This run uses the IHP SG13G2 PDK with a modified .lib file. The gates' delay, capacitance and power values were changed, so the results differ from those of the original IHP SG13G2. The other PDK files (.lef, .gds, wire RC) are unchanged.

[src/rtl/e203_icb_stim_slave.sv]
// Purpose: protocol-correct ICB slave responder for a fetch channel, with data patterns and error injection.
// Latency: a command accepted at edge t responds no earlier than cycle t+1+LAT; responses return strictly in order.
// Backpressure: cmd_ready drops when DEPTH entries are queued (or on LFSR stall in mode 2); a presented response holds until rsp_ready.
module e203_icb_stim_slave #(
  parameter int          DW    = 32,
  parameter int          AW    = 32,
  parameter int          DEPTH = 4,
  parameter int          LAT   = 2,
  parameter logic [31:0] SEED  = 32'hACE1
) (
  input  logic                       clk,
  input  logic                       rst,
  input  logic [1:0]                 mode,
  input  logic                       err_en,
  input  logic [AW-1:0]              err_mask,
  input  logic [AW-1:0]              err_match,
  input  logic                       icb_cmd_valid,
  output logic                       icb_cmd_ready,
  input  logic [AW-1:0]              icb_cmd_addr,
  input  logic                       icb_cmd_read,
  output logic                       icb_rsp_valid,
  input  logic                       icb_rsp_ready,
  output logic                       icb_rsp_err,
  output logic [DW-1:0]              icb_rsp_rdata,
  output logic [$clog2(DEPTH+1)-1:0] outstanding
);

  localparam int          PW        = $clog2(DEPTH);
  localparam int          OW        = $clog2(DEPTH+1);
  localparam logic [31:0] LFSR_INIT = (SEED == 32'd0) ? 32'd1 : SEED;
  localparam logic [31:0] TAPS      = 32'h8020_0003;
  localparam logic [3:0]  LAT_CNT   = 4'(LAT);

  // Queue storage: response data, error flag and remaining latency per slot.
  logic [DW-1:0]    data_q [DEPTH];
  logic [3:0]       cnt_q  [DEPTH];
  logic [DEPTH-1:0] err_q;

  logic [PW-1:0] wr_ptr_q, rd_ptr_q;
  logic [OW-1:0] count_q;
  logic          hold_q, hold_d;
  logic [31:0]   lfsr_q, lfsr_d;

  logic          full, empty, head_rdy, push, pop, push_err;
  logic [31:0]   addr32;
  logic [DW-1:0] addr_pat, push_data;

  // Galois LFSR step, free-running regardless of traffic.
  always_comb begin
    lfsr_d = lfsr_q[0] ? ((lfsr_q >> 1) ^ TAPS) : (lfsr_q >> 1);
  end

  assign full     = (count_q == OW'(DEPTH));
  assign empty    = (count_q == '0);
  assign head_rdy = !empty && (cnt_q[rd_ptr_q] == 4'd0);

  // Ready depends only on registered state and mode, never on cmd_valid; full blocks even if a pop is in flight.
  assign icb_cmd_ready = !rst && !full && ((mode != 2'd2) || lfsr_q[0]);
  assign push          = icb_cmd_valid && icb_cmd_ready;

  // Once presented, hold_q overrides the random gate so valid and payload stay put until taken.
  assign icb_rsp_valid = head_rdy && (hold_q || (mode != 2'd2) || lfsr_q[1]);
  assign icb_rsp_rdata = icb_rsp_valid ? data_q[rd_ptr_q] : '0;
  assign icb_rsp_err   = icb_rsp_valid && err_q[rd_ptr_q];
  assign pop           = icb_rsp_valid && icb_rsp_ready;
  assign hold_d        = icb_rsp_valid && !icb_rsp_ready;
  assign outstanding   = count_q;

  // Payload captured at accept time; writes always return zero data.
  always_comb begin
    addr32   = 32'(icb_cmd_addr);
    addr_pat = {(DW/32){~addr32}};
    addr_pat[31:0] = addr32;
    push_data = '0;
    if (icb_cmd_read) begin
      case (mode)
        2'd0:    push_data = '0;
        2'd1:    push_data = '1;
        2'd2:    push_data = {(DW/32){lfsr_q}};
        default: push_data = addr_pat;
      endcase
    end
    push_err = err_en && ((icb_cmd_addr & err_mask) == err_match);
  end

  // Pointers, occupancy, hold flag and LFSR.
  always_ff @(posedge clk or posedge rst) begin
    if (rst) begin
      lfsr_q   <= LFSR_INIT;
      wr_ptr_q <= '0;
      rd_ptr_q <= '0;
      count_q  <= '0;
      hold_q   <= 1'b0;
    end else begin
      lfsr_q <= lfsr_d;
      hold_q <= hold_d;
      if (push) wr_ptr_q <= wr_ptr_q + PW'(1);
      if (pop)  rd_ptr_q <= rd_ptr_q + PW'(1);
      if (push && !pop)      count_q <= count_q + OW'(1);
      else if (!push && pop) count_q <= count_q - OW'(1);
    end
  end

  // Slot write on accept; every other slot's latency counter saturates down to zero.
  always_ff @(posedge clk or posedge rst) begin
    if (rst) begin
      for (int i = 0; i < DEPTH; i++) begin
        data_q[i] <= '0;
        cnt_q[i]  <= '0;
      end
      err_q <= '0;
    end else begin
      for (int i = 0; i < DEPTH; i++) begin
        if (push && (wr_ptr_q == PW'(i))) begin
          data_q[i] <= push_data;
          err_q[i]  <= push_err;
          cnt_q[i]  <= LAT_CNT;
        end else if (cnt_q[i] != 4'd0) begin
          cnt_q[i] <= cnt_q[i] - 4'd1;
        end
      end
    end
  end

endmodule
[config.mk]
export PLATFORM = ihp-sg13g2
export DESIGN_NAME = e203_icb_stim_slave
export DESIGN_NICKNAME = d
export VERILOG_FILES = /design/src/rtl/e203_icb_stim_slave.sv
export SDC_FILE = /design/constraint.sdc
export NUM_CORES = 1
export LEC_CHECK = 0
export BUFFER_PORTS_ARGS = -buffer_cell sg13g2_buf_4
export CAP_MARGIN = 0
export CORE_ASPECT_RATIO = 1.4
export CORE_MARGIN = 20
export CORE_UTILIZATION = 40
export CTS_BUF_LIST = sg13g2_buf_4 sg13g2_buf_8 sg13g2_buf_16
export DETAILED_ROUTE_END_ITERATION = 8
export GPL_TIMING_DRIVEN = 1
export LIB_FILES = /design/modified/sg13g2_stdcell_typ_1p20V_25C.lib
export PLACE_DENSITY_LB_ADDON = 0.05
export SLEW_MARGIN = 5
export SYNTH_ARGS = -nofsm -noshare
export SYNTH_HDL_FRONTEND = slang
export SYNTH_SLANG_ARGS = --single-unit
[constraint.sdc]
create_clock -name clk -period 11.7 [get_ports clk]
set_input_delay 2.925 -clock clk [delete_from_list [all_inputs] [get_ports clk]]
set_output_delay 2.925 -clock clk [all_outputs]
set_load 0.02 [all_outputs]
[ihp-sg13g2_excerpts/config.mk]
# From ihp-sg13g2/config.mk (excerpt)
# A value set with ?= is a default, which the design's own settings replace.
export DONT_USE_CELLS += \
sg13g2_lgcp_1 \
sg13g2_sighold \
sg13g2_slgcp_1 \
sg13g2_dfrbp_2
export IO_PLACER_V ?= Metal2
export IO_PLACER_H ?= Metal3
export CORE_MARGIN ?= 17.5
export PLACE_DENSITY ?= 0.65
export MIN_ROUTING_LAYER    ?= Metal2
export MAX_ROUTING_LAYER    ?= Metal5
[ihp-sg13g2_excerpts/tech.lef]
# From ihp-sg13g2/lef/sg13g2_tech.lef (excerpt)
LAYER Metal2
  TYPE ROUTING ;
  DIRECTION VERTICAL ;
  PITCH 0.48 ;
  WIDTH 0.20 ;
END Metal2
LAYER Metal3
  TYPE ROUTING ;
  DIRECTION HORIZONTAL ;
  PITCH 0.42 ;
  WIDTH 0.20 ;
END Metal3
LAYER Metal4
  TYPE ROUTING ;
  DIRECTION VERTICAL ;
  PITCH 0.48 ;
  WIDTH 0.20 ;
END Metal4
LAYER Metal5
  TYPE ROUTING ;
  DIRECTION HORIZONTAL ;
  PITCH 0.42 ;
  WIDTH 0.20 ;
END Metal5
# From ihp-sg13g2/lef/sg13g2_stdcell.lef (excerpt)
SITE CoreSite
  CLASS CORE ;
  SIZE 0.48 BY 3.78 ;
END CoreSite
[ihp-sg13g2_excerpts/setRC.tcl]
# From ihp-sg13g2/setRC.tcl (excerpt)
# Resistance in kohm and capacitance in pF, per um of wire. Final timing uses extracted values instead.
set_layer_rc -layer Metal2 -resistance 2.53519E-03 -capacitance 1.69121E-04
set_layer_rc -layer Metal3 -resistance 1.54329E-03 -capacitance 1.82832E-04
set_layer_rc -layer Metal4 -resistance 6.31424E-04 -capacitance 1.66454E-04
set_layer_rc -layer Metal5 -resistance 6.84051E-04 -capacitance 8.57431E-05
set_wire_rc -signal -resistance 2.07259E-03 -capacitance 1.73072E-04
set_wire_rc -clock -resistance 2.48603E-03 -capacitance 1.44812E-04
[ihp-sg13g2_excerpts/modified/cells.lib]
/* modified .lib: these are not the original PDK's values */
/* An excerpt, not the whole library; the values are the modified ones that the flow read. Cells:
   for some kinds of gate, the type with the most total area after synthesis of run 1. Some cells of
   the worst setup path after synthesis of run 1 are included. Some of that path's arcs have their
   delay table, with only the index points near the path's slews and loads. Where several tables fit
   an arc's edges, the slowest sets its delay; tables that set no delay on this path are left out.
   Further tables are examples, with their first few index points only. Everything else is left out.
   */
/* /design/modified/sg13g2_stdcell_typ_1p20V_25C.lib (modified) */
library (sg13g2_stdcell_typ_1p20V_25C) {
  delay_model : table_lookup;
  capacitive_load_unit (1,pf);
  leakage_power_unit : "1pW";
  time_unit : "1ns";
  voltage_unit : "1V";
  nom_voltage : 1.2;
  power_lut_template (POWER_7x7ds1) {
    variable_1 : input_transition_time;
    variable_2 : total_output_net_capacitance;
  }
  lu_table_template (TIMING_DELAY_7x7ds1) {
    variable_1 : input_net_transition;
    variable_2 : total_output_net_capacitance;
  }
  power_lut_template (passive_POWER_7x1ds1) {
    variable_1 : input_transition_time;
  }
  cell (sg13g2_a22oi_1) {
    area : 10.8486;
    cell_leakage_power : 138.865;
    pin (Y) {
      direction : "output";
      function : "!((A1*A2)+(B1*B2))";
      max_capacitance : 0.3;
      timing () {
        related_pin : "B1";
        timing_sense : negative_unate;
        timing_type : combinational;
        when : "(A1 * !A2)";
        cell_rise (TIMING_DELAY_7x7ds1) {
          index_1 ("0.0186, 0.0966");
          index_2 ("0.001, 0.0234, 0.039");
          values ( \
            "0.0581524, 0.193071, 0.285076", \
            "0.0893455, 0.229732, 0.322021" \
          );
        }
      }
    }
    pin (A1) {
      direction : "input";
      capacitance : 0.00288636;
    }
    pin (A2) {
      direction : "input";
      capacitance : 0.00287899;
    }
    pin (B1) {
      direction : "input";
      capacitance : 0.00282522;
    }
    pin (B2) {
      direction : "input";
      capacitance : 0.00280431;
    }
  }
  cell (sg13g2_and2_1) {
    area : 9.072;
    cell_leakage_power : 156.875;
    pin (X) {
      direction : "output";
      function : "(A*B)";
      max_capacitance : 0.3;
      timing () {
        related_pin : "A";
        timing_sense : positive_unate;
        timing_type : combinational;
        cell_rise (TIMING_DELAY_7x7ds1) {
          index_1 ("0.0186, 0.0966, 0.174");
          index_2 ("0.001, 0.0234");
          values ( \
            "0.0616567, 0.125626", \
            "0.0915931, 0.156468", \
            "0.111238, 0.176881" \
          );
        }
      }
    }
    pin (A) {
      direction : "input";
      capacitance : 0.00274596;
    }
    pin (B) {
      direction : "input";
      capacitance : 0.00273901;
    }
  }
  cell (sg13g2_buf_8) {
    area : 23.5872;
    cell_leakage_power : 491.81;
    pin (X) {
      direction : "output";
      function : "A";
      max_capacitance : 2.4;
      timing () {
        related_pin : "A";
        timing_sense : positive_unate;
        timing_type : combinational;
        cell_fall (TIMING_DELAY_7x7ds1) {
          index_1 ("0.0186, 0.0966");
          index_2 ("0.001, 0.1872, 0.312");
          values ( \
            "0.0516935, 0.105439, 0.134728", \
            "0.0821624, 0.1369, 0.166238" \
          );
        }
      }
    }
    pin (A) {
      direction : "input";
      capacitance : 0.0099363;
    }
  }
  cell (sg13g2_dfrbpq_1) {
    area : 48.9888;
    cell_leakage_power : 699.407;
    pin (Q) {
      direction : "output";
      function : "IQ";
      max_capacitance : 0.3;
      timing () {
        related_pin : "CLK";
        timing_sense : non_unate;
        timing_type : rising_edge;
        cell_rise (TIMING_DELAY_7x7ds1) {
          index_1 ("0.0186, 0.0966");
          index_2 ("0.001, 0.0234");
          values ( \
            "0.223526, 0.316825", \
            "0.277253, 0.371374" \
          );
        }
      }
    }
    pin (CLK) {
      direction : "input";
      capacitance : 0.00318513;
      internal_power () {
        rise_power (passive_POWER_7x1ds1) {
          index_1 ("0.0186, 0.0966");
          values ( \
            "0.0101631, 0.00980766" \
          );
        }
      }
    }
    pin (D) {
      direction : "input";
      capacitance : 0.00163256;
    }
    pin (RESET_B) {
      direction : "input";
      capacitance : 0.00584966;
    }
    ff (IQ,IQN) {
      clear : "RESET_B'";
      clocked_on : "CLK";
      next_state : "D";
    }
  }
  cell (sg13g2_inv_1) {
    area : 5.4432;
    cell_leakage_power : 57.9629;
    pin (Y) {
      direction : "output";
      function : "!(A)";
      max_capacitance : 0.3;
      timing () {
        related_pin : "A";
        timing_sense : negative_unate;
        timing_type : combinational;
        cell_rise (TIMING_DELAY_7x7ds1) {
          index_1 ("0.0186, 0.0966");
          index_2 ("0.001, 0.0234");
          values ( \
            "0.031464, 0.129892", \
            "0.0609451, 0.19489" \
          );
        }
      }
    }
    pin (A) {
      direction : "input";
      capacitance : 0.00246601;
    }
  }
  cell (sg13g2_mux2_1) {
    area : 18.144;
    cell_leakage_power : 285.753;
    pin (X) {
      direction : "output";
      function : "(!S*A0)+(S*A1)";
      max_capacitance : 0.3;
      timing () {
        related_pin : "A0";
        timing_sense : positive_unate;
        timing_type : combinational;
        cell_rise (TIMING_DELAY_7x7ds1) {
          index_1 ("0.0186, 0.0966, 0.174");
          index_2 ("0.001, 0.0234, 0.039");
          values ( \
            "0.0816506, 0.154637, 0.200513", \
            "0.118354, 0.191684, 0.23766", \
            "0.14333, 0.217583, 0.263707" \
          );
        }
      }
      internal_power () {
        related_pin : "S";
        rise_power (POWER_7x7ds1) {
          index_1 ("0.0186, 0.0966");
          index_2 ("0.001, 0.0234, 0.039");
          values ( \
            "0.00853216, 0.00888993, 0.00891578", \
            "0.0084463, 0.00878593, 0.00884082" \
          );
        }
      }
    }
    pin (A0) {
      direction : "input";
      capacitance : 0.00333666;
    }
    pin (A1) {
      direction : "input";
      capacitance : 0.00346153;
    }
    pin (S) {
      direction : "input";
      capacitance : 0.00606037;
    }
  }
  cell (sg13g2_nand2_1) {
    area : 7.2576;
    cell_leakage_power : 58.4968;
    pin (Y) {
      direction : "output";
      function : "!(A*B)";
      max_capacitance : 0.3;
      timing () {
        related_pin : "B";
        timing_sense : negative_unate;
        timing_type : combinational;
        cell_fall (TIMING_DELAY_7x7ds1) {
          index_1 ("0.0186, 0.0966");
          index_2 ("0.001, 0.0234, 0.039");
          values ( \
            "0.0410213, 0.149965, 0.224475", \
            "0.0698424, 0.19312, 0.268548" \
          );
        }
      }
    }
    pin (A) {
      direction : "input";
      capacitance : 0.00274163;
    }
    pin (B) {
      direction : "input";
      capacitance : 0.00282921;
    }
  }
  cell (sg13g2_nor2b_1) {
    area : 9.072;
    cell_leakage_power : 97.6935;
    pin (Y) {
      direction : "output";
      function : "!(A+!B_N)";
      max_capacitance : 0.3;
      timing () {
        related_pin : "B_N";
        timing_sense : positive_unate;
        timing_type : combinational;
        cell_fall (TIMING_DELAY_7x7ds1) {
          index_1 ("0.0186, 0.0966, 0.174");
          index_2 ("0.001, 0.0234");
          values ( \
            "0.0713037, 0.136632", \
            "0.111712, 0.178469", \
            "0.136795, 0.204739" \
          );
        }
      }
      internal_power () {
        related_pin : "B_N";
        rise_power (POWER_7x7ds1) {
          index_1 ("0.0186, 0.0966");
          index_2 ("0.001, 0.0234, 0.039");
          values ( \
            "0.00379828, 0.00394388, 0.00393349", \
            "0.00371155, 0.00389792, 0.00397948" \
          );
        }
      }
    }
    pin (A) {
      direction : "input";
      capacitance : 0.00368358;
    }
    pin (B_N) {
      direction : "input";
      capacitance : 0.00285507;
    }
  }
  cell (sg13g2_o21ai_1) {
    area : 9.072;
    cell_leakage_power : 177.296;
    pin (Y) {
      direction : "output";
      function : "!((A1+A2)*B1)";
      max_capacitance : 0.3;
      timing () {
        related_pin : "A1";
        timing_sense : negative_unate;
        timing_type : combinational;
        cell_rise (TIMING_DELAY_7x7ds1) {
          index_1 ("0.0186, 0.0966");
          index_2 ("0.001, 0.0234");
          values ( \
            "0.0882308, 0.295188", \
            "0.12586, 0.337962" \
          );
        }
      }
    }
    pin (A1) {
      direction : "input";
      capacitance : 0.00289953;
    }
    pin (A2) {
      direction : "input";
      capacitance : 0.00287292;
    }
    pin (B1) {
      direction : "input";
      capacitance : 0.00276028;
    }
  }
  cell (sg13g2_or3_1) {
    area : 12.7008;
    cell_leakage_power : 125.581;
    pin (X) {
      direction : "output";
      function : "(A+B+C)";
      max_capacitance : 0.3;
      timing () {
        related_pin : "A";
        timing_sense : positive_unate;
        timing_type : combinational;
        cell_rise (TIMING_DELAY_7x7ds1) {
          index_1 ("0.0186, 0.0966, 0.174");
          index_2 ("0.001, 0.0234, 0.039");
          values ( \
            "0.0942523, 0.193008, 0.256824", \
            "0.153945, 0.253276, 0.317035", \
            "0.194529, 0.295454, 0.359157" \
          );
        }
      }
    }
    pin (A) {
      direction : "input";
      capacitance : 0.00282771;
    }
    pin (B) {
      direction : "input";
      capacitance : 0.00275512;
    }
    pin (C) {
      direction : "input";
      capacitance : 0.00261936;
    }
  }
  cell (sg13g2_xor2_1) {
    area : 14.5152;
    cell_leakage_power : 131.22;
    pin (X) {
      direction : "output";
      function : "(A^B)";
      max_capacitance : 0.3;
      timing () {
        related_pin : "A";
        timing_sense : non_unate;
        timing_type : combinational;
        cell_rise (TIMING_DELAY_7x7ds1) {
          index_1 ("0.0186, 0.0966");
          index_2 ("0.001, 0.0234, 0.039");
          values ( \
            "0.0552026, 0.179227, 0.264171", \
            "0.0820992, 0.210341, 0.295561" \
          );
        }
      }
    }
    pin (A) {
      direction : "input";
      capacitance : 0.00608999;
    }
    pin (B) {
      direction : "input";
      capacitance : 0.00544375;
    }
  }
}
The following results are with the modified .lib, not the original.
# Yosys cells after proc, flatten, opt, wreduce, memory -nomap -nowiden
# Index checks and enable logic that the tools add are counted.
classes:
  n_addsub: 8
  magnitude_cmp: 2
  n_eq_ne: 8
  mux: 22
  bitwise_logic: 3
  reduce_logical: 37
op_table:
  columns: ["op", "count"]
  rows:
  - ["two-way mux 32 bit", 5]
  - ["one-hot mux 32 bit (3 select lines)", 1]
  - ["binary-select mux 32 bit (select 2 bit)", 1]
  - ["two-way mux 4 bit", 10]
  - ["bitwise AND 32 bit", 1]
  - ["== test 32 bit", 1]
  - ["nonzero test 4 bit", 4]
  - ["subtractor 4 x 1 -> 4 bit, second input constant", 4]
  - ["logical AND 1 bit", 15]
  - ["nonzero test 2 bit", 5]
  - ["binary-select mux 4 bit (select 2 bit)", 1]
  - ["== test 2 bit, second input constant", 3]
  - ["zero test 1 bit", 6]
  - ["two-way mux 3 bit", 2]
  - ["adder 2 x 1 -> 2 bit, second input constant", 2]
  - ["== test 2 x 1 -> 1 bit, second input constant", 2]
  - ["zero test 2 bit", 2]
  - ["zero test 4 bit", 1]
  - ["NOT 3 -> 4 bit", 1]
  - ["adder 3 x 1 -> 3 bit, second input constant", 1]
  - ["== test 3 bit, second input constant", 1]
  - ["greater-or-equal comparator 3 bit, second input constant", 1]
  - ["zero test 3 bit", 1]
  - ["logical OR 1 bit", 3]
  - ["6 further kinds", 6]
word_totals:
  regBits: 188
  in_bits: 104
  wordCells: 97

# Longest topological paths before layout
# Gate-level depths: netlist of run 1.
logic_depth:
  depth_word: 11
  ltp_mapped: 11
  depth_no_buf: 6

# Least setup slack after synthesis of run 1
# Ideal clock, no wire load.
synth_timing:
  path_kind: "input -> output"
  start: "input mode[1]"
  end: "output icb_rsp_rdata[10]"
  arrival_ns: 3.740
  t_required_ns: 8.775
  slack_ns: 5.035
  cell_stages: 8
  path_cell_list: "buf_8 nor2b_1 buf_4 a22oi_1 nand2_1 buf_1 buf_1 nor2b_1"
synth_via:
  elab_chain_len: 5
synth_rtl:
  columns: ["item", "line_no", "text"]
  rows:
  - ["from (decl)", "13", "input logic [1:0] mode,"]
  - ["!= test 2 bit", "62", "assign icb_rsp_valid = head_rdy && (hold_q || (mode != 2'd2) || lfsr_q[1]);"]
  - ["logical OR 1 bit (2 in a row)", "62", null]
  - ["logical AND 1 bit", "62", null]
  - ["two-way mux 32 bit", "63", "assign icb_rsp_rdata = icb_rsp_valid ? data_q[rd_ptr_q] : '0;"]
  - ["to (decl)", "24", "output logic [DW-1:0] icb_rsp_rdata,"]
# Every way passes these cells.

# Final worst setup path of run 1
layout_timing:
  start: "input mode[1]"
  end: "output icb_rsp_rdata[12]"
# The elaborated chain is that of the path after synthesis.

# Cells and area after synthesis of run 1, for the excerpt's cell types
synth_cells_by_type:
  columns: ["cell_type", "count", "total_area_um2"]
  rows:
  - ["dfrbpq_1", 188, 9209.9]
  - ["mux2_1", 130, 2358.7]
  - ["nor2b_1", 58, 526.2]
  - ["xor2_1", 30, 435.5]
  - ["nand2_1", 45, 326.6]
  - ["a22oi_1", 25, 271.2]
  - ["o21ai_1", 28, 254.0]
  - ["buf_8", 10, 235.9]
  - ["inv_1", 19, 103.4]
  - ["and2_1", 10, 90.7]
  - ["or3_1", 1, 12.7]
  - ["types not in the excerpt (20)", 174, 2739.7]
  - ["all cells", 718, 16564.5]

# Cell delays on the worst setup path before layout of run 1
# Ideal clock, no wire load.
synth_launch:
  path_kind: "input -> output"
  input_arrival_ns: 2.9250
synth_path_arcs:
  columns: ["cell_type", "pins", "edge_in_out", "input_transition_ns", "fanout", "load_cap_pF", "cell_delay_ns", "out_arrival_ns"]
  rows:
  - ["buf_8", "A -> X", "fall -> fall", 0.0000, 9, 0.0242, 0.0511, 2.9761]
  - ["nor2b_1", "B_N -> Y", "fall -> fall", 0.0197, 1, 0.0041, 0.0810, 3.0571]
  - ["buf_4", "A -> X", "fall -> fall", 0.0328, 8, 0.0219, 0.0687, 3.1258]
  - ["a22oi_1", "B1 -> Y", "fall -> rise", 0.0263, 2, 0.0057, 0.0898, 3.2156]
  - ["nand2_1", "B -> Y", "rise -> fall", 0.0904, 1, 0.0026, 0.0762, 3.2918]
  - ["buf_1", "A -> X", "fall -> fall", 0.0427, 8, 0.0246, 0.0993, 3.3911]
  - ["buf_1", "A -> X", "fall -> fall", 0.0684, 10, 0.0359, 0.1294, 3.5204]
  - ["nor2b_1", "A -> Y", "fall -> rise", 0.0962, 1, 0.0200, 0.2192, 3.7396]
synth_path_end:
  arrival_ns: 3.7396
  t_required_ns: 8.7750
  slack_ns: 5.0354

The following results are with the modified .lib, not the original.
==> metrics.md, run 1 <==
| Metric | Value |
|---|---|
| # IOs | `142` |
| Hold bufs inserted after CTS | `0` |
| CP Cell Sequence | `buf_4 -> nor2b_1 -> buf_1 -> a22oi_1 -> nand2_1 -> buf_1 -> buf_1 -> buf_1 -> nor2b_1 -> buf_4` |
| Worst Path Max Fanout | `8` |
| Die X | `212 um` |
| Initial core utilization | `41.2%` |
| Total clock sinks | `188` |
| Post-DP Area | `18,500 um2` |
| Avg WL per Cell | `36.0 um` |
| Gates resized, CTS repair | `0` |
| H-tree depth reported by CTS | `5` |
| Root Driver | `buf_8` |
| Sequential area share after synthesis | `55.6%` |
| DRT iter0 DRCs | `180` |
| Net Sw Frac | `22.5%` |
| Worst Setup Start Kind | `input port` |
| Gate Count Post-Synth | `718` |
| Clk pwr share | `28.1%` |
| GR Overflow Total | `0` |
| Hpwl dp | `26,800 um` |
| Final setup fails | `0` |
| Vias | `6,049` |
| Pwr Total | `0.00258 W` |
| Maxcap violations | `0` |
| Fin crit period | `7.42 ns` |
| Cell mode on critical path | `buf_1` |
| Reg power frac | `45.7%` |
| FF-to-FF Start | `outstanding[0]` |
| Syn nets | `822` |
| Combinational Power Share | `26.2%` |
| Flop2flop setup slack | `8.93 ns` |
| Top cell type by total area after synthesis | `dfrbpq_1` |
| Crit Path Category | `input port to primary output` |
| Setup Fix Bufs, Post-CTS | `0` |
| Port Buffers | `141` |
| Synth cell types | `31` |
| Layout Nets | `1,049` |
| Wire length of the first global-routing pass | `52,000 um` |
| Max VDD drop | `2110 uV` |
| Fillers | `2,221` |
| Critical path's largest stage delay | `0.27 ns` |
| Die area | `59,500 um2` |
| Final Cell Area | `20,100 um2` |
| Row count | `62` |
| DRT antenna net count | `0` |
| RSZ-0062 raised after global routing | `false` |
| Setup TNS | `0 ns` |
| Core Area | `40,200 um2` |
| Detailed Routing Iterations Pass 1 | `5` |
| Pwr/cell area | `128 nW/um2` |
| Max-fanout violation count | `1` |
| Hold Fails Final Rpt | `0` |
| Status | `finished with violations` |
| Layout Skew | `0.00671 ns` |
| Slew @ Worst Pin | `0.498 ns` |
| Critical Path Slowest Stage Cell | `nor2b_1` |
| Yosys warning count | `1` |
| Share of post-route cells with drive strength above 1 | `20.4%` |
| Maximum clock rate | `135 MHz` |
| Avg Inst Size Synth | `23.1 um2` |
| Final period utilization | `63.4%` |
| Tapcells | `0` |
| Ys flop type | `dfrbpq_1` |
| Worst Hold Depth | `0` |
| CTS tree | `built` |
| Initial antenna violation count | `0` |
| Final GP Congestion | `0.571` |
| Gr usage total | `7.82%` |
| Final wirelength | `34,100 um` |
| LEAKAGE | `1230 nW` |
| Worst skew pair latency | `0.31 ns` |
| Vias in the first global route | `6,838` |
| Worst Hold End | `lfsr_q[6]` |
| Top cells by area, synth | `dfrbpq_1, mux2_1, mux4_1, nor2b_1, xor2_1` |
| FF+latch area | `9210 um2` |
| Synth top area share | `55.6%` |
| DRC | `0` |
| Synthesized cell area | `16,600 um2` |
| Internal | `0.00200 W` |
| CP Data Arrival Time | `4.50 ns` |
| Worst R2R End | `data_q[74]` |
| Vias per cell | `6.39` |
| Die height | `281 um` |
| Crit. End Element | `primary output` |
| Largest net degree at the start of global routing | `17` |
| Post-Layout Cell Count | `947` |
| Worst Reg-to-Reg Cells | `9` |
| FF+latch count, synth | `188` |
| Antenna cells | `0` |
| Dpl cells | `894` |
| Clock Path Buffers | `3` |
| Hold slack final | `0.290 ns` |
| Clk slew on worst S/H paths | `0.02 ns` |
| NetSw | `0.000580 W` |
| Worst Path Required | `8.78 ns` |
| Area of the multi-input gates | `6590 um2` |
| Failing checks | `max-fanout violations` |
| Slew Limit Fails | `0` |
| Rel. slew slack | `80.1%` |
| Hold Startpoint | `lfsr_q[7]` |
| Num CTS Buffers | `49` |
| Hold Path Class | `register to register` |
| Layout area overhead | `21.2%` |
==> registers in the layout, summed over array words and instances (netlist names) <==
register and flops:
cnt_q 16, hold_q 1, outstanding 3, data_q 128, rd_ptr_q 2, err_q 4, wr_ptr_q 2, lfsr_q 32
==> kinds of logic (layout without fill, tap and decap cells) <==
family,Yosys count,count (layout),synth area share (%)
AND/OR/NAND/NOR,199,199,10.7
flip-flops,188,188,55.6
multiplexers,163,163,21.8
buffers and inverters,67,296,4.64
AO/OA/AOI/OAI,58,58,3.48
XOR/XNOR,43,43,3.77
==> through the flow <==
| stage | setup slack, ns | utilization [%] |
|---|---|---|
| after floorplan | 2.51 | - |
| after global placement | 4.25 | 46.2 |
| after detailed placement | 4.19 | 46.2 |
| after CTS | 4.18 | 50.0 |
| after global routing | 4.02 | 50.0 |
| final | 4.28 | 50.0 |
==> cell usage in the layout (no fill, tap or decap), drive strengths merged, types with 25 or more instances in the layout <==
| master | count |
|---|---|
| a22oi | 25 |
| buf | 273 |
| dfrbpq | 188 |
| mux2 | 130 |
| mux4 | 33 |
| nand2 | 46 |
| nand2b | 26 |
| nor2b | 58 |
| o21ai | 28 |
| xor2 | 30 |
==> power groups by stage <==
stage	clock [W]	sequential, W	combinational [W]
6_report	0.000723	0.00118	0.000676
5_1_grt	0.000756	0.00119	0.000732
4_1_cts	0.000728	0.00118	0.000692
3_5_place_dp	0	0.00118	0.000686
3_3_place_gp	0	0.00117	0.000683
2_1_floorplan	0	0.00117	0.000488
==> worst max-delay path by stage <==
stage                 start                 to  slack (ns)  depth (start not counted)
finish              mode[1]  icb_rsp_rdata[12]        4.28                         10
global route        mode[1]  icb_rsp_rdata[12]        4.02                         10
CTS                 mode[1]  icb_rsp_rdata[12]        4.18                         10
detailed placement  mode[1]  icb_rsp_rdata[12]        4.19                         10
global placement    mode[1]  icb_rsp_rdata[19]        4.25                         10
floorplan               rst           cnt_q[0]        2.51                          1
==> worst max-delay path, delay by kind of cell <==
kind | cells | cell delay, ns
buf+inv | 6 | 0.86
simple gates | 3 | 0.59
compound gates | 1 | 0.12
==> layout make-up <==
type,count,share of cell area (%)
Clock buffer,49,7.49
Clock inverter,4,0.108
Inverter,19,0.515
Multi-Input combinational cell,463,32.8
Sequential cell,188,45.9
Timing Repair Buffer,224,13.2
==> cells in the mapped netlist (10+ instances only) <==
cell type    n
a22oi_1     25
and2_1      10
buf_1       25
buf_8       10
dfrbpq_1   188
inv_1       19
mux2_1     130
mux4_1      33
nand2_1     45
nand2b_1    26
nor2b_1     58
nor3_1      18
o21ai_1     28
xnor2_1     13
xor2_1      30
==> routing by layer <==
metal,GRT usage [%],routed length (um),vias to the layer above
Metal1,-,-,3166
Metal4,0.0602,320,0
Metal5,0,0,-
Metal2,21.0,19800,2832
Metal3,11.4,14000,51
Power figures use the tool's default switching activity.
==> inputs of run 2 (changes only) <==
==> constraint.sdc (replaced) <==
create_clock -name clk -period 6.85 [get_ports clk]
set_input_delay 1.7125 -clock clk [delete_from_list [all_inputs] [get_ports clk]]
set_output_delay 1.7125 -clock clk [all_outputs]
set_load 0.02 [all_outputs]
The following results are with the modified .lib, not the original.
==> run 2 against run 1 <==
The flow still finishes with violations (max-fanout violations); global-route usage rose by 0.22 points; largest cell class unchanged; setup slack worse by 2.4 ns; critical endpoint is now icb_rsp_rdata[19]; clock-buffer cell count unchanged; wire length is 3.2% higher; non-clock buffer count down 1; critical path depth unchanged; design area barely moved; largest power group unchanged; total power rose by 71%; sequential power grew 70%; first-iteration DRC count increased by 52%; register-to-register slack worse by 4.7 ns; critical path type unchanged.
==> metrics.md, run 2 (synthesis results as in run 1) <==
| Metric | Value |
|---|---|
| Wire length of the first global-routing pass | `53,000 um` |
| Fin crit period | `4.98 ns` |
| Hold bufs inserted after CTS | `0` |
| NetSw | `0.00100 W` |
| Die X | `212 um` |
| Tapcells | `0` |
| Final period utilization | `72.7%` |
| Hold Path Class | `register to register` |
| Num CTS Buffers | `49` |
| CP Cell Sequence | `buf_4 -> nor2b_1 -> buf_1 -> a22oi_1 -> nand2_1 -> buf_1 -> buf_1 -> buf_1 -> nor2b_1 -> buf_4` |
| Flop2flop setup slack | `4.23 ns` |
| Core Area | `40,200 um2` |
| Post-Layout Cell Count | `946` |
| Maxcap violations | `0` |
| # IOs | `142` |
| DRC | `0` |
| Final Util | `50.0%` |
| Die height | `281 um` |
| Total clock sinks | `188` |
| Hpwl dp | `27,700 um` |
| Clock Path Buffers | `3` |
| Regs by FF count | `data_q (128), lfsr_q (32), cnt_q (16)` |
| Hold Fails Final Rpt | `0` |
| Crit. End Element | `primary output` |
| Detailed Routing Iterations Pass 1 | `4` |
| Slew Limit Fails | `0` |
| Buf/Inv on CP | `6` |
| Critical Path Slowest Stage Cell | `nand2_1` |
| Rel. slew slack | `75.9%` |
| Max FFs per register | `128` |
| Cell mode on critical path | `buf_1` |
| Gr usage total | `8.04%` |
| Commonest non-fill, non-tap cell in the layout | `dfrbpq_1` |
| FF+latch area | `9210 um2` |
| Dpl cells | `893` |
| DRT antenna net count | `0` |
| Row count | `62` |
| Worst Hold Depth | `0` |
| Vias per cell | `6.43` |
| Share of post-route cells with drive strength above 1 | `20.5%` |
| Clk slew on worst S/H paths | `0.02 ns` |
| Fillers | `2,196` |
| Setup Fix Bufs, Post-CTS | `0` |
| GR Overflow Total | `0` |
| Setup TNS | `0 ns` |
| Largest net degree at the start of global routing | `17` |
| Most flops, register | `data_q` |
| Top delay family on crit path | `buffers and inverters` |
| Failing checks | `max-fanout violations` |
| Most frequent cells in the layout | `dfrbpq_1, buf_4, mux2_1` |
| Layout area overhead | `21.2%` |
| Net Sw Frac | `22.7%` |
| Layout Skew | `0.0151 ns` |
| Worst Path Max Fanout | `8` |
| Worst skew pair latency | `0.32 ns` |
| Layout Nets | `1,048` |
| Hold slack final | `0.295 ns` |
| Initial antenna violation count | `0` |
| WP depth | `10` |
| Max-fanout violation count | `1` |
| Crit path from | `mode[1]` |
| Worst R2R End | `data_q[108]` |
| CTS tree | `built` |
| Area of the multi-input gates | `6590 um2` |
| Maximum clock rate | `201 MHz` |
| Avg WL per Cell | `37.2 um` |
| Crit Path Category | `input port to primary output` |
| Combinational Power Share | `26.3%` |
| Clk pwr share | `28.0%` |
| CP Data Arrival Time | `3.26 ns` |
| Final setup fails | `0` |
| Port Buffers | `141` |
| Max VDD drop | `6330 uV` |
| Status | `finished with violations` |
| Antenna cells | `0` |
| Worst Path Required | `5.14 ns` |
| Critical path's largest stage delay | `0.35 ns` |
| RSZ-0062 raised after global routing | `false` |
| Vias | `6,086` |
| Worst Setup EP | `icb_rsp_rdata[19]` |
| H-tree depth reported by CTS | `5` |
| Internal | `0.00341 W` |
| Gates resized, CTS repair | `0` |
| Vias in the first global route | `6,966` |
| Reg power frac | `45.6%` |
| Slew @ Worst Pin | `0.605 ns` |
| Worst Reg-to-Reg Cells | `8` |
| LEAKAGE | `1230 nW` |
| Die area | `59,500 um2` |
| Initial core utilization | `41.2%` |
| FF-to-FF Start | `outstanding[0]` |
| Final GP Congestion | `0.555` |
| Worst Setup Start Kind | `input port` |
| Root Driver | `buf_8` |
| Final wirelength | `35,200 um` |
| Pwr/cell area | `220 nW/um2` |
| DRT iter0 DRCs | `273` |
## run 2: power by group through the flow
stage / Sequential, W / Combinational (W) / Clock (W)
CTS: 0.00202 / 0.00119 / 0.00125
floorplan: 0.00198 / 0.000834 / 0
detailed placement: 0.00203 / 0.00118 / 0
global placement: 0.00201 / 0.00117 / 0
finish: 0.00201 / 0.00116 / 0.00124
global route: 0.00204 / 0.00125 / 0.00130
## run 2: worst register-to-register path, delay by kind of cell, from the launching register on
family | cells | stage delay, ns
mux | 1 | 0.24
flops | 1 | 0.35
simple gates | 3 | 0.72
buf+inv | 3 | 0.75
compound gates | 1 | 0.38
## run 2: per-stage QoR
step | worst slack (ns) | power, W | instance area [um2]
2_1_floorplan | 1.82 | 0.00281 | 16600
3_3_place_gp | 1.89 | 0.00318 | 18500
3_5_place_dp | 1.79 | 0.00321 | 18500
6_report | 1.87 | 0.00441 | 20100
4_1_cts | 1.79 | 0.00445 | 20100
5_1_grt | 1.67 | 0.00459 | 20100
## run 2: how the worst min path moves through the flow
| stage | from | to | slack (ns) |
|---|---|---|---|
| after floorplan | lfsr_q[11] | lfsr_q[10] | 0.28 |
| after global placement | lfsr_q[23] | lfsr_q[22] | 0.29 |
| after detailed placement | lfsr_q[23] | lfsr_q[22] | 0.29 |
| after CTS | lfsr_q[23] | lfsr_q[22] | 0.30 |
| after global routing | lfsr_q[23] | lfsr_q[22] | 0.30 |
| final | lfsr_q[7] | lfsr_q[6] | 0.29 |
## run 2: cell type report
cell class	instances	share of cell area [%]
clock inverters	4	0.108
inverters	19	0.524
flip-flops and latches	188	45.9
clock buffers	49	7.49
repair buffers	223	13.2
multi-input cells	463	32.8
## run 2: layer usage
metal   routed length (um)  track usage (%)
Metal2               20400             21.5
Metal3               14500             11.8
Metal4                 356                0
Metal5                   0                0
==> inputs of run 3 (changes only) <==
==> constraint.sdc (replaced) <==
create_clock -name clk -period 4.6 [get_ports clk]
set_input_delay 1.15 -clock clk [delete_from_list [all_inputs] [get_ports clk]]
set_output_delay 1.15 -clock clk [all_outputs]
set_load 0.02 [all_outputs]
The following results are with the modified .lib, not the original.
==> run 3 against run 2 <==
First-iteration DRC count is 5.9% lower; setup slack worse by 0.69 ns; sequential power is 49% higher; critical path depth is 2 lower; die area stayed put; global-route usage hardly changed; the run still ends with max-fanout violations unresolved; clock-buffer cell count stayed put; total power is 49% higher; highest routed layer is now Metal5; largest power group unchanged.
==> metrics.md, run 3 (synthesis results as in run 1) <==
| Metric | Value |
|---|---|
| RSZ-0062 raised after global routing | `false` |
| Combinational Power Share | `26.5%` |
| Core Area | `40,200 um2` |
| Clk slew on worst S/H paths | `0.02 ns` |
| Slew Limit Fails | `0` |
| Worst skew pair latency | `0.32 ns` |
| Worst Hold Depth | `0` |
| DRT iter0 DRCs | `257` |
| Num CTS Buffers | `49` |
| Flop2flop setup slack | `2.26 ns` |
| Initial core utilization | `41.2%` |
| Layout Skew | `0.0111 ns` |
| Worst Setup Start Kind | `input port` |
| Max VDD drop | `3230 uV` |
| Top delay family on crit path | `buffers and inverters` |
| Gr usage total | `8.08%` |
| Share of post-route cells with drive strength above 1 | `20.8%` |
| Root Driver | `buf_8` |
| Vias in the first global route | `6,918` |
| Worst R2R End | `cnt_q[4]` |
| Vias | `6,125` |
| Final wirelength | `35,200 um` |
| Hold Path Class | `register to register` |
| Tapcells | `0` |
| Die X | `212 um` |
| Hold bufs inserted after CTS | `0` |
| Dpl cells | `896` |
| Layout Nets | `1,051` |
| Hold Fails Final Rpt | `0` |
| Worst Path Max Fanout | `8` |
| Crit. End Element | `primary output` |
| Maxcap violations | `0` |
| WP depth | `8` |
| Internal | `0.00508 W` |
| Die height | `281 um` |
| CP Data Arrival Time | `2.26 ns` |
| Layout area overhead | `21.3%` |
| GR Overflow Total | `0` |
| Setup Fix Bufs, Post-CTS | `0` |
| Detailed Routing Iterations Pass 1 | `4` |
| Commonest non-fill, non-tap cell in the layout | `dfrbpq_1` |
| Max FFs per register | `128` |
| Die area | `59,500 um2` |
| Critical Path Slowest Stage Cell | `nor2b_1` |
| CP Cell Sequence | `buf_4 -> nor2b_1 -> a22oi_1 -> nand2_1 -> buf_1 -> buf_1 -> nor2b_1 -> buf_4` |
| Worst Path Required | `3.45 ns` |
| Worst Hold End | `lfsr_q[16]` |
| Initial antenna violation count | `0` |
| Net Sw Frac | `22.8%` |
| Fin crit period | `3.41 ns` |
| Max-fanout violation count | `1` |
| Maximum clock rate | `293 MHz` |
| NetSw | `0.00150 W` |
| Most frequent cells in the layout | `dfrbpq_1, buf_4, mux2_1` |
| Clock Path Buffers | `3` |
| Setup TNS | `0 ns` |
| # IOs | `142` |
| Final setup fails | `0` |
| Avg WL per Cell | `37.0 um` |
| Buf/Inv on CP | `4` |
| Final Util | `50.0%` |
| Antenna cells | `0` |
| FF-to-FF Start | `outstanding[0]` |
| Post-Layout Cell Count | `949` |
| Vias per cell | `6.45` |
| Hold Startpoint | `lfsr_q[17]` |
| Total clock sinks | `188` |
| Rel. slew slack | `77.2%` |
| Failing checks | `max-fanout violations` |
| Final GP Congestion | `0.555` |
| Port Buffers | `141` |
| Worst Reg-to-Reg Cells | `8` |
| Critical path's largest stage delay | `0.22 ns` |
| Row count | `62` |
| DRT antenna net count | `0` |
| Pwr/cell area | `327 nW/um2` |
| Wire length of the first global-routing pass | `53,300 um` |
| Gates resized, CTS repair | `0` |
| LEAKAGE | `1230 nW` |
| Status | `finished with violations` |
| DRC | `0` |
| H-tree depth reported by CTS | `5` |
| CTS tree | `built` |
| Final period utilization | `74.2%` |
| Slew @ Worst Pin | `0.571 ns` |
| Largest net degree at the start of global routing | `17` |
| Reg power frac | `45.5%` |
| Clk pwr share | `28.0%` |
| Hpwl dp | `27,700 um` |
| Most flops, register | `data_q` |
| Regs by FF count | `data_q (128), lfsr_q (32), cnt_q (16)` |
| Crit Path Category | `input port to primary output` |
run 3: power by group through the flow:
| stage | sequential (W) | clock [W] | combinational [W] |
|---|---|---|---|
| floorplan | 0.00294 | 0 | 0.00124 |
| global placement | 0.00299 | 0 | 0.00175 |
| detailed placement | 0.00301 | 0 | 0.00176 |
| CTS | 0.00300 | 0.00186 | 0.00177 |
| global route | 0.00304 | 0.00193 | 0.00187 |
| finish | 0.00299 | 0.00184 | 0.00174 |
run 3: worst max path at each step:
stage            start                 to  slack, ns
4_1_cts        mode[1]  icb_rsp_rdata[19]       1.11
3_3_place_gp   mode[1]  icb_rsp_rdata[19]       1.15
6_report       mode[1]  icb_rsp_rdata[19]       1.19
3_5_place_dp   mode[1]  icb_rsp_rdata[19]       1.12
2_1_floorplan      rst           cnt_q[0]       0.13
5_1_grt        mode[1]  icb_rsp_rdata[19]       0.97
run 3: final cells by class:
class,instances,area (um2)
flip-flops and latches,188,9210
inverters,19,105
multi-input cells,463,6590
fillers,2208,20100
repair buffers,226,2670
clock inverters,4,21.8
clock buffers,49,1500
run 3: stage by stage:
step | instance area, um2 | setup WS, ns | hold slack (ns) | total power [W]
finish | 20100 | 1.19 | 0.300 | 0.00658
detailed placement | 18600 | 1.12 | 0.291 | 0.00477
global route | 20100 | 0.969 | 0.308 | 0.00685
CTS | 20100 | 1.11 | 0.302 | 0.00663
global placement | 18600 | 1.15 | 0.286 | 0.00474
floorplan | 16600 | 0.130 | 0.282 | 0.00418
run 3: worst reg2reg max path, stage by stage (launching register included):
cell and delay [ns]:
dfrbpq_1 0.34, nor2_1 0.18, a221oi_1 0.34, and2_1 0.20, nand3b_1 0.48, buf_1 0.24
buf_1 0.15, inv_1 0.13, nor3_1 0.08
run 3: per-layer routing:
layer | global-route usage, % | part of all wire [%] | wire length, um | up-vias
Metal5 | 0 | 0.014 | 5 | -
Metal4 | 0 | 0.95 | 333 | 2
Metal3 | 11.7 | 41 | 14300 | 39
Metal2 | 21.8 | 58 | 20500 | 2906
Metal1 | - | - | - | 3178
